$ cat src/rtl/sram_addr_gen.sv
// SRAM address source for the CPLD bus path: deserialises an AVR-shifted address
// and commits it to a counter. Define SRAM_ADDR_AUTOINC_EN for post-increment on each access.
module sram_addr_gen #(
  parameter int ADDR_WIDTH  = 21,
  parameter int SYNC_STAGES = 2
) (
  input  logic                  avr_clk,
  input  logic                  avr_reset,
  input  logic                  avr_si,
  input  logic                  avr_sreg_clk,
  input  logic                  avr_oe,
  input  logic                  avr_we,
  output logic [ADDR_WIDTH-1:0] sram_addr,
  output logic                  addr_valid,
  output logic                  shift_busy
);

  localparam int BCNT_W = $clog2(ADDR_WIDTH + 1);
  localparam logic [BCNT_W-1:0] BCNT_LAST = BCNT_W'(ADDR_WIDTH - 1);

  localparam logic [1:0] ST_IDLE  = 2'd0;
  localparam logic [1:0] ST_SHIFT = 2'd1;
  localparam logic [1:0] ST_LOAD  = 2'd2;

  logic [SYNC_STAGES-1:0] si_sync_q, si_sync_d;
  logic [SYNC_STAGES-1:0] sck_sync_q, sck_sync_d;
  logic                   sck_hist_q, sck_hist_d;
  logic                   sh_rise;
  logic                   si_bit;
  logic                   acc_end;

  logic [1:0]            state_q, state_d;
  logic [BCNT_W-1:0]     bcnt_q, bcnt_d;
  logic [ADDR_WIDTH-1:0] shreg_q, shreg_d;
  logic [ADDR_WIDTH-1:0] sram_addr_q, sram_addr_d;
  logic                  addr_valid_q, addr_valid_d;

  // Data and shift clock share the same depth so the sampled bit lines up with its edge.
  always_comb begin
    si_sync_d  = {si_sync_q[SYNC_STAGES-2:0], avr_si};
    sck_sync_d = {sck_sync_q[SYNC_STAGES-2:0], avr_sreg_clk};
    sck_hist_d = sck_sync_q[SYNC_STAGES-1];
  end

  always_ff @(posedge avr_clk or posedge avr_reset) begin
    if (avr_reset) begin
      si_sync_q  <= '0;
      sck_sync_q <= '0;
      sck_hist_q <= 1'b0;
    end else begin
      si_sync_q  <= si_sync_d;
      sck_sync_q <= sck_sync_d;
      sck_hist_q <= sck_hist_d;
    end
  end

  assign sh_rise = sck_sync_q[SYNC_STAGES-1] & ~sck_hist_q;
  assign si_bit  = si_sync_q[SYNC_STAGES-1];

`ifdef SRAM_ADDR_AUTOINC_EN
  logic [SYNC_STAGES-1:0] oe_sync_q, oe_sync_d;
  logic [SYNC_STAGES-1:0] we_sync_q, we_sync_d;
  logic                   oe_hist_q, oe_hist_d;
  logic                   we_hist_q, we_hist_d;

  always_comb begin
    oe_sync_d = {oe_sync_q[SYNC_STAGES-2:0], avr_oe};
    we_sync_d = {we_sync_q[SYNC_STAGES-2:0], avr_we};
    oe_hist_d = oe_sync_q[SYNC_STAGES-1];
    we_hist_d = we_sync_q[SYNC_STAGES-1];
  end

  // Strobes idle high, so reset to 1 to avoid a phantom end-of-access.
  always_ff @(posedge avr_clk or posedge avr_reset) begin
    if (avr_reset) begin
      oe_sync_q <= '1;
      we_sync_q <= '1;
      oe_hist_q <= 1'b1;
      we_hist_q <= 1'b1;
    end else begin
      oe_sync_q <= oe_sync_d;
      we_sync_q <= we_sync_d;
      oe_hist_q <= oe_hist_d;
      we_hist_q <= we_hist_d;
    end
  end

  assign acc_end = (oe_sync_q[SYNC_STAGES-1] & ~oe_hist_q) |
                   (we_sync_q[SYNC_STAGES-1] & ~we_hist_q);
`else
  logic unused_strobes;
  assign unused_strobes = avr_oe ^ avr_we;
  assign acc_end        = 1'b0;
`endif

  always_comb begin
    state_d      = state_q;
    bcnt_d       = bcnt_q;
    shreg_d      = shreg_q;
    sram_addr_d  = sram_addr_q;
    addr_valid_d = addr_valid_q;
    if (state_q == ST_LOAD) begin
      // Commit beats a coincident increment; a new bit restarts an emptied frame.
      sram_addr_d  = shreg_q;
      addr_valid_d = 1'b1;
      if (sh_rise) begin
        shreg_d = {{(ADDR_WIDTH-1){1'b0}}, si_bit};
        bcnt_d  = BCNT_W'(1);
        state_d = ST_SHIFT;
      end else begin
        bcnt_d  = '0;
        state_d = ST_IDLE;
      end
    end else begin
      if (acc_end) begin
        sram_addr_d = sram_addr_q + ADDR_WIDTH'(1);
      end
      if (sh_rise) begin
        shreg_d = {shreg_q[ADDR_WIDTH-2:0], si_bit};
        bcnt_d  = bcnt_q + BCNT_W'(1);
        state_d = (bcnt_q == BCNT_LAST) ? ST_LOAD : ST_SHIFT;
      end
    end
  end

  always_ff @(posedge avr_clk or posedge avr_reset) begin
    if (avr_reset) begin
      state_q      <= ST_IDLE;
      bcnt_q       <= '0;
      shreg_q      <= '0;
      sram_addr_q  <= '0;
      addr_valid_q <= 1'b0;
    end else begin
      state_q      <= state_d;
      bcnt_q       <= bcnt_d;
      shreg_q      <= shreg_d;
      sram_addr_q  <= sram_addr_d;
      addr_valid_q <= addr_valid_d;
    end
  end

  assign sram_addr  = sram_addr_q;
  assign addr_valid = addr_valid_q;
  assign shift_busy = (bcnt_q != '0) && (state_q != ST_LOAD);

endmodule

$ cat config.mk
export PLATFORM = ihp-sg13g2
export DESIGN_NAME = sram_addr_gen
export DESIGN_NICKNAME = d
export VERILOG_FILES = /design/src/rtl/sram_addr_gen.sv
export SDC_FILE = /design/constraint.sdc
export NUM_CORES = 1
export LEC_CHECK = 0
export BUFFER_PORTS_ARGS = -buffer_cell sg13g2_buf_4
export CAP_MARGIN = 20
export CORE_MARGIN = 17
export CORE_UTILIZATION = 25
export DETAILED_ROUTE_END_ITERATION = 12
export GPL_TIMING_DRIVEN = 0
export SKIP_LAST_GASP = 1
export SYNTH_ARGS = -nofsm -noshare
export SYNTH_HDL_FRONTEND = slang
export SYNTH_SLANG_ARGS = --single-unit
$ cat constraint.sdc
create_clock -name avr_clk -period 1.5 [get_ports avr_clk]
set_input_delay 0.075 -clock avr_clk [delete_from_list [all_inputs] [get_ports avr_clk]]
set_output_delay 0.075 -clock avr_clk [all_outputs]
set_load 0.02 [all_outputs]
* Word-level counts from Yosys, hierarchy flattened
Cells that the tools add are included.
Widths: inputs -> output; s select.
** Storage, ports and cells
- Word-level logic and storage cells :: 28
- Register bits after elaboration :: 55
- Input port bits :: 6
- Output and inout bits :: 23
** Cells by class
- Equality and inequality tests :: 3
- $add $sub $neg :: 1
- Reductions and logical operators :: 3
- Bitwise gates (word level) :: 2
- Mux-type cells :: 11
** Operators with widths (count)
- $mux 21 :: 4
- $mux 5 :: 2
- $mux 2 :: 3
- $add 5x1->5 const B :: 1
- $eq 5x5->1 const B :: 1
- $reduce_bool 5->1 :: 1
- $eq 2x2->1 const B :: 1
- $mux 1 :: 2
- $ne 2x2->1 const B :: 1
- $reduce_bool 2->1 :: 1
- $and 1x1->1 :: 1
- $logic_and 1x1->1 :: 1
- $not 1->1 :: 1

* Logic depth before layout (Yosys ltp)
Gate-level depths: netlist (run 1).
- Depth in word-level cells :: 4
- Mapped depth :: 5
- Depth with buffers taken out :: 3

* Worst setup path before layout (run 1)
No wires, ideal clock.
- Kind :: flip-flop to flip-flop
- Start point :: register sck_sync_q[1]
- End point :: register shreg_q[11]
- Cell stages (with the launch flop) :: 5
- Required time :: 1372 ps
- Path buffers :: 1
- Arrival time :: 627 ps
- Library setup time :: 128 ps
- Clock period less this slack :: 755 ps
- Setup slack :: 745 ps
- Cell sequence :: dfrbpq_1 > nor2b_2 > buf_2 > nand3_1 > o21ai_1
** Between the ends
- Cells in the longest elaborated chain, start to end :: 1
** RTL lines
- from (decl) :: RTL line 26 : logic [SYNC_STAGES-1:0] sck_sync_q, sck_sync_d;
- from (signal assigned) :: RTL line 52 : sck_sync_q <= sck_sync_d;
- $and 1x1->1 :: RTL line 57 : assign sh_rise = sck_sync_q[SYNC_STAGES-1] & ~sck_hist_q;
- to (signal assigned) :: RTL line 136 : shreg_q <= shreg_d;
- to (decl) :: RTL line 34 : logic [ADDR_WIDTH-1:0] shreg_q, shreg_d;
No other way between the ends.
A chain may end at the register's enable or synchronous reset.

* Final worst setup path (run 1)
- Start point :: register state_q[0]
- End point :: register sram_addr_q[6] (netlist: sram_addr[6])
** Between the ends
- Cells in the longest elaborated chain, start to end :: 1
** RTL lines
- from (decl) :: RTL line 32 : logic [1:0] state_q, state_d;
- from (signal assigned) :: RTL line 134 : state_q <= state_d;
- $eq 2x2->1 :: RTL line 102 : if (state_q == ST_LOAD) begin
- to (signal assigned) :: RTL line 137 : sram_addr_q <= sram_addr_d;
- to (decl) :: RTL line 35 : logic [ADDR_WIDTH-1:0] sram_addr_q, sram_addr_d;
No other way between the ends.

==> impl_metrics.yaml, run 1 <==
outcome:
  status: "finished clean"
placed_design:
  place.gp.congestion: 0.457
  placed_cells_incl_taps: 229
  hpwl_um: 4990
  io_buffers: 26
sta:
  fin_worst_skew_ns: 0.00432
  hold_viol_final: 0
  fmax_ghz: 0.788
  period_share_pct: 84.6
  setup_violations: 0
  drv_fanout: 0
  slew_headroom_pct: 90.4
  worst_slew_pin_slew_ns: 0.242
  slew_violations: 0
  fin_crit_ns: 1.27
  grt_setup_unrepaired: "no"
global_routing:
  grt_antenna_before_repair: 0
  grt_use_total_pct: 3.87
  grt_overflow: 0
  grt_max_degree: 9
  grt_pass1_vias: 1587
  grt_pass1_wl_um: 10800
worst_setup_path:
  rr_endpoint: "sram_addr[6]"
  worst-setup-path-type: "reg2reg"
  r2r_start: "state_q[0]"
  r2r_cells: 6
  cp.arrival_ns: 1.39
  cp-startpoint: "state_q[0]"
  crit_fanout: 8
  start_kind: "flip-flop"
  worstSetupEndpoint: "sram_addr[6]"
  end_kind: "flip-flop"
  r2r_slack_ns: 0.23
  cp.required_ns: 1.62
yosys:
  synth.top_cells.by_area: "dfrbpq_1 (69%), o21ai_1 (8.3%), mux2_1 (5.1%)"
  synth_fp_nets: 190
  synth_mux_area_share_pct: 5.09
  synth_comb_area_leader: "simple AND/OR/NAND/NOR gates"
  yosysTopAreaCellShare_pct: 68.8
  netlist_area_mm2: 0.00392
  yosys_register_bits: 55
  synth-simple-area-share_pct: 11.5
  yosysSeqAreaShare_pct: 68.8
  syn-instance-count: 184
  synthXorXnorAreaFrac_pct: 0.741
  post_synth.cell_area_avg_um2: 21.3
  synth-compound-area-share_pct: 9.26
  yosys.area.top_type: "dfrbpq_1"
  yosysWarnings: 1
  synth_cell_types: 24
route:
  viasPerCell: 6.07
  avgRoutedWirePerCell_um: 28.1
  dr.pass1.iters: 4
  vias: 1462
  wl_um: 6760
  detail-route-antenna-nets: 0
  drc: 0
  drtIter0Drc: 74
layout:
  nFillCells: 994
  nets: 248
  multi_input_area_mm2: 0.00104
  drive_gt1_share_pct: 19.1
  syn_to_final_growth_pct: 17.5
  final_cells: 241
  regArea_mm2: 0.00269
  n_antenna_cell: 0
clock_network:
  cts_hold_buf: 2
  numCtsBuffers: 9
  cts_buffer_depth: 2
  path_clk_slew_ns: 0.05
  clock_sinks: 55
  cts_root_buf: "buf_4"
  cts_tree: "done"
  post-cts-setup-buffers: 0
  htreeDepth: 3
  cts_resized: 0
  clk_latency_ns: 0.23
die:
  start_util_pct: 25.9
  io_pins: 29
  rows: 32
  die_x_um: 159
  dieArea_mm2: 0.0253
  fp.coreArea_mm2: 0.0151
  n_tap_cell: 0
  die_h_um: 159
pwr:
  p_leak_nw: 680
  power_density_mw_per_mm2: 686
  ir_drop_v: 0.00461
  finalPower_mw: 3.16
min_path:
  hold_class: "reg2reg"
job:
  max-cap-violations: 0
## report_power, final
part	internal, mW	switching, mW
sequential	2.23	0.0916
clock	0.223	0.297
combinational	0.143	0.175
## cells in the mapped netlist, drive strengths merged
cell    instances
a21oi           4
and2            1
buf             9
dfrbpq         55
inv            14
mux2           11
nand2          28
nand2b          3
nand3           9
nand3b          1
nand4           3
nor2            3
nor2b           2
nor3            2
o21ai          36
or3             1
xnor2           1
xor2            1
## critical path: stages, from the launching register on
cell and delay, ns:
dfrbpq_1 0.20, nand2b_1 0.10, buf_4 0.11, buf_1 0.18, buf_8 0.13, buf_1 0.22
mux2_1 0.22
## how the worst min path moves through the flow
| stage | slack, ns | to | depth (start not counted) | from |
|---|---|---|---|---|
| floorplan | 0.11 | sck_sync_q[0] | 0 | avr_sreg_clk |
| global placement | 0.17 | si_sync_q[0] | 1 | avr_si |
| detailed placement | 0.17 | si_sync_q[0] | 1 | avr_si |
| CTS | 0.20 | sck_sync_q[1] | 0 | sck_sync_q[0] |
| global route | 0.20 | sck_sync_q[1] | 0 | sck_sync_q[0] |
| finish | 0.20 | sck_sync_q[1] | 0 | sck_sync_q[0] |
## logic make-up after synthesis
| family | count (synthesis) |
|---|---|
| DFF | 55 |
| and+or+nand+nor | 53 |
| AOI/OAI and AO/OA | 40 |
| buffers and inverters | 23 |
| muxes | 11 |
| xor gates and xnor gates | 2 |
## flip-flops by register name (all words and copies together), names as in the netlist
register / flops
shreg_q: 21
sram_addr: 21
bcnt_q: 5
sck_sync_q: 2
si_sync_q: 2
state_q: 2
addr_valid: 1
sck_hist_q: 1
## stage by stage
step / TNS [ns] / worst slack, ns / hold slack [ns] / utilization, % / cell area [um2]
floorplan: 0 / 0.254 / 0.107 / - / 3920
global placement: -8.72 / -0.164 / 0.168 / 28.4 / 4290
detailed placement: 0 / 0.240 / 0.167 / 29.4 / 4430
CTS: 0 / 0.215 / 0.198 / 30.5 / 4600
global route: 0 / 0.114 / 0.201 / 30.5 / 4600
finish: 0 / 0.231 / 0.197 / 30.5 / 4600
## metal layers
layer / vias to the layer above / GRT usage [%] / routed length, um
Metal1: 770 / - / -
Metal5: - / 0 / 0
Metal3: 14 / 5.67 / 2890
Metal2: 678 / 10.4 / 3740
Metal4: 0 / 0 / 135
## cells in the final DEF, fill, tap and decap left out, types with 4 or more instances in the layout
cell type	synthesis	routed
a21oi_1	4	4
buf_1	1	20
buf_2	5	5
buf_4	2	37
dfrbpq_1	55	55
inv_1	14	15
mux2_1	11	11
nand2_1	27	27
nand3_1	9	9
o21ai_1	36	36
## area by class of cell
class,instances,share of cell area [%]
Timing Repair Buffer,47,11.9
Sequential cell,55,58.6
Inverter,14,1.66
Buffer,9,2.29
Clock buffer,9,2.84
Clock inverter,1,0.118
Multi-Input combinational cell,106,22.6
Note: power is estimated with default switching activity, not from simulation.
==> inputs of run 2 (changes only) <==
--- a/config.mk
+++ b/config.mk
@@ -5,6 +5,7 @@
 export SDC_FILE = /design/constraint.sdc
 export NUM_CORES = 1
 export LEC_CHECK = 0
+export ABC_AREA = 1
 export BUFFER_PORTS_ARGS = -buffer_cell sg13g2_buf_4
 export CAP_MARGIN = 20
 export CORE_MARGIN = 17
==> constraint.sdc (replaced) <==
create_clock -name avr_clk -period 1.1 [get_ports avr_clk]
set_input_delay 0.055 -clock avr_clk [delete_from_list [all_inputs] [get_ports avr_clk]]
set_output_delay 0.055 -clock avr_clk [all_outputs]
set_load 0.02 [all_outputs]
==> run 2 against run 1 <==
  * Die area up 0.58%
  * Clock-buffer cell count unchanged
  * Final area up 1.5%
  * Sequential share of layout area down 0.84 points
  * Clock skew about the same
  * Non-clock buffer count up 1
  * Combinational power rose to 2.9 times the previous value
  * Sequential power up 45%
  * Routed wire length down 8.1%
==> impl_metrics.yaml, run 2 <==
global_routing:
  grt_antenna_before_repair: 0
  grt_pass1_wl_um: 9960
  globalRoutemetal3Util_pct: 6.42
  grt_max_degree: 9
  grt_most_used_layer: "Metal2"
  grt_overflow: 0
  grt_use_total_pct: 3.47
  metal2_usage_pct: 7.56
  grtUsagemetal4_pct: 0
  grt_pass1_vias: 1678
worst_setup_path:
  cp.required_ns: 1.20
  end_kind: "flip-flop"
  worst-setup-path-type: "reg2reg"
  cp.arrival_ns: 1.13
  start_kind: "flip-flop"
  crit_fanout: 8
sta:
  hold_viol_final: 0
  period_share_pct: 94.0
  slew_violations: 0
  fmax_ghz: 0.967
  worst_slew_pin_slew_ns: 0.228
  grt_setup_unrepaired: "yes"
  slew_headroom_pct: 90.9
  setup_violations: 0
  drv_fanout: 0
  fin_crit_ns: 1.03
  fin_worst_skew_ns: 0.00419
  whs_ns: 0.196
clock_network:
  cts_root_buf: "buf_4"
  cts_buffer_depth: 2
  htreeDepth: 3
  path_clk_slew_ns: 0.05
  clock_sinks: 55
  numCtsBuffers: 9
  cts_tree: "done"
  clk_latency_ns: 0.23
layout:
  final_cell_mix: "dfrbpq_1 (55), buf_4 (36), nand2_1 (31), a21oi_1 (25)"
  drive_gt1_share_pct: 20.4
  syn_to_final_growth_pct: 18.3
  nFillCells: 986
  multi_input_area_um2: 989
  final_util_pct: 30.8
  mostFrequentLayoutCell: "dfrbpq_1"
  nets: 272
  regArea_mm2: 0.00269
  final_cells: 265
  n_antenna_cell: 0
yosys:
  yosysTopAreaCellShare_pct: 68.3
  synthXorXnorAreaFrac_pct: 0.736
  synth.top_cells.by_area: "dfrbpq_1 (68%), a21oi_1 (6.0%), nand2_1 (5.7%)"
  post_synth.cell_area_avg_um2: 19.1
  ys_top_cells_by_count: "dfrbpq_1 (55), nand2_1 (31), a21oi_1 (26)"
  yosysWarnings: 1
  syn-instance-count: 207
  synth_fp_nets: 213
  synth_most_common_cell: "dfrbpq_1"
  synth_flop_cell: "dfrbpq_1"
  netlist_area_mm2: 0.00395
  synth_mux_area_share_pct: 0.460
  synth-compound-area-share_pct: 10.8
  yosys_register_bits: 55
  synth_comb_area_leader: "simple AND/OR/NAND/NOR gates"
  synth-simple-area-share_pct: 12.8
  yosysSeqAreaShare_pct: 68.3
  yosys.area.top_type: "dfrbpq_1"
  synth_cell_types: 20
route:
  vias: 1535
  detail-route-antenna-nets: 0
  wl_um: 6210
  avgRoutedWirePerCell_um: 23.4
  viasPerCell: 5.79
  drc: 0
  dr.pass1.iters: 4
  drtIter0Drc: 76
pwr:
  switching_power_mw: 1.02
  p_int_mw: 3.96
  power_frac_comb_pct: 18.5
  power_frac_seq_pct: 67.5
  power_density_mw_per_mm2: 1070
  p_clk_share_pct: 14.1
  switching_share_pct: 20.5
  p_leak_nw: 681
  ir_drop_v: 0.0166
job:
  max-cap-violations: 0
die:
  n_tap_cell: 0
  die_h_um: 160
  rows: 32
  dieArea_mm2: 0.0255
  io_pins: 29
  fp.coreArea_mm2: 0.0152
  start_util_pct: 26.0
  die_x_um: 160
placed_design:
  place.gp.congestion: 0.463
  placed_cells_incl_taps: 250
  io_buffers: 26
  hpwl_um: 4620
outcome:
  status: "finished clean"
min_path:
  hold_class: "in2async"
run 2: cell count changes in the layout (fill, tap and decap cells not counted), sizes merged, moves of 5 or more:
cell   previous run  this run
nor2              3        24
nand2            28        33
inv              15        28
o21ai            36        21
mux2             11         1
nand3             9         3
a21oi             4        26
run 2: layer usage:
layer	up-vias	wire length (um)
Metal1	816	-
Metal4	0	22
Metal2	711	3130
Metal5	-	0
Metal3	8	3060
run 2: worst max-delay path: stages, from the launching register on:
cell      delay, ns
dfrbpq_1       0.19
nor2b_2        0.08
buf_4          0.08
buf_1          0.09
inv_4          0.06
nand2_2        0.09
buf_8          0.10
buf_2          0.11
o21ai_1        0.10
run 2: timing repair:
action,CTS,global route
hold buffers,2,0
endpoints found under the hold margin,2,0
endpoints found under the setup margin,1,22
setup buffers,3,0
gates resized for setup,2,5
run 2: cells by family (layout without fill, tap and decap cells):
family / after synthesis / after routing
buf+inv: 36 / 94
xor+xnor: 2 / 2
mux: 1 / 1
flops: 55 / 55
compound gates: 47 / 47
simple gates: 66 / 66
run 2: final cells by class:
cell class,count,share of cell area (%)
Clock buffer,9,2.80
Timing Repair Buffer,48,12.3
Clock inverter,1,0.117
Inverter,27,3.46
Multi-Input combinational cell,116,21.2
Buffer,9,2.41
Sequential cell,55,57.7
run 2: worst paths after layout:
check                                    from            end  slack (ns)  cells after the start
worst min-delay path                avr_reset   sram_addr[8]        0.20                      3
worst max-delay path               state_q[1]     shreg_q[4]        0.07                      8
min in group avr_clk            sck_sync_q[0]  sck_sync_q[1]        0.20                      0
worst min register to register  sck_sync_q[0]  sck_sync_q[1]        0.20                      0
worst max register to register     state_q[1]     shreg_q[4]        0.07                      8
max in group asynchronous           avr_reset  sram_addr[15]        0.32                      5
run 2: power groups by stage:
stage          clock network (mW)  logic (mW)  registers [mW]
2_1_floorplan                   0       0.341            3.49
3_3_place_gp                    0       0.885            3.39
3_5_place_dp                    0       0.909            3.39
4_1_cts                     0.726       0.925            3.36
5_1_grt                     0.787        1.01            3.39
6_report                    0.700       0.918            3.36
run 2: metrics by stage:
stage / setup TNS [ns] / total power, mW / cell area [um2] / setup slack [ns]
global placement: 0 / 4.27 / 4330 / 0.0978
CTS: 0 / 5.01 / 4650 / 0.0154
global route: -0.0546 / 5.19 / 4670 / -0.0145
floorplan: 0 / 3.83 / 3950 / 0.364
finish: 0 / 4.98 / 4670 / 0.0656
detailed placement: 0 / 4.30 / 4450 / 0.0588
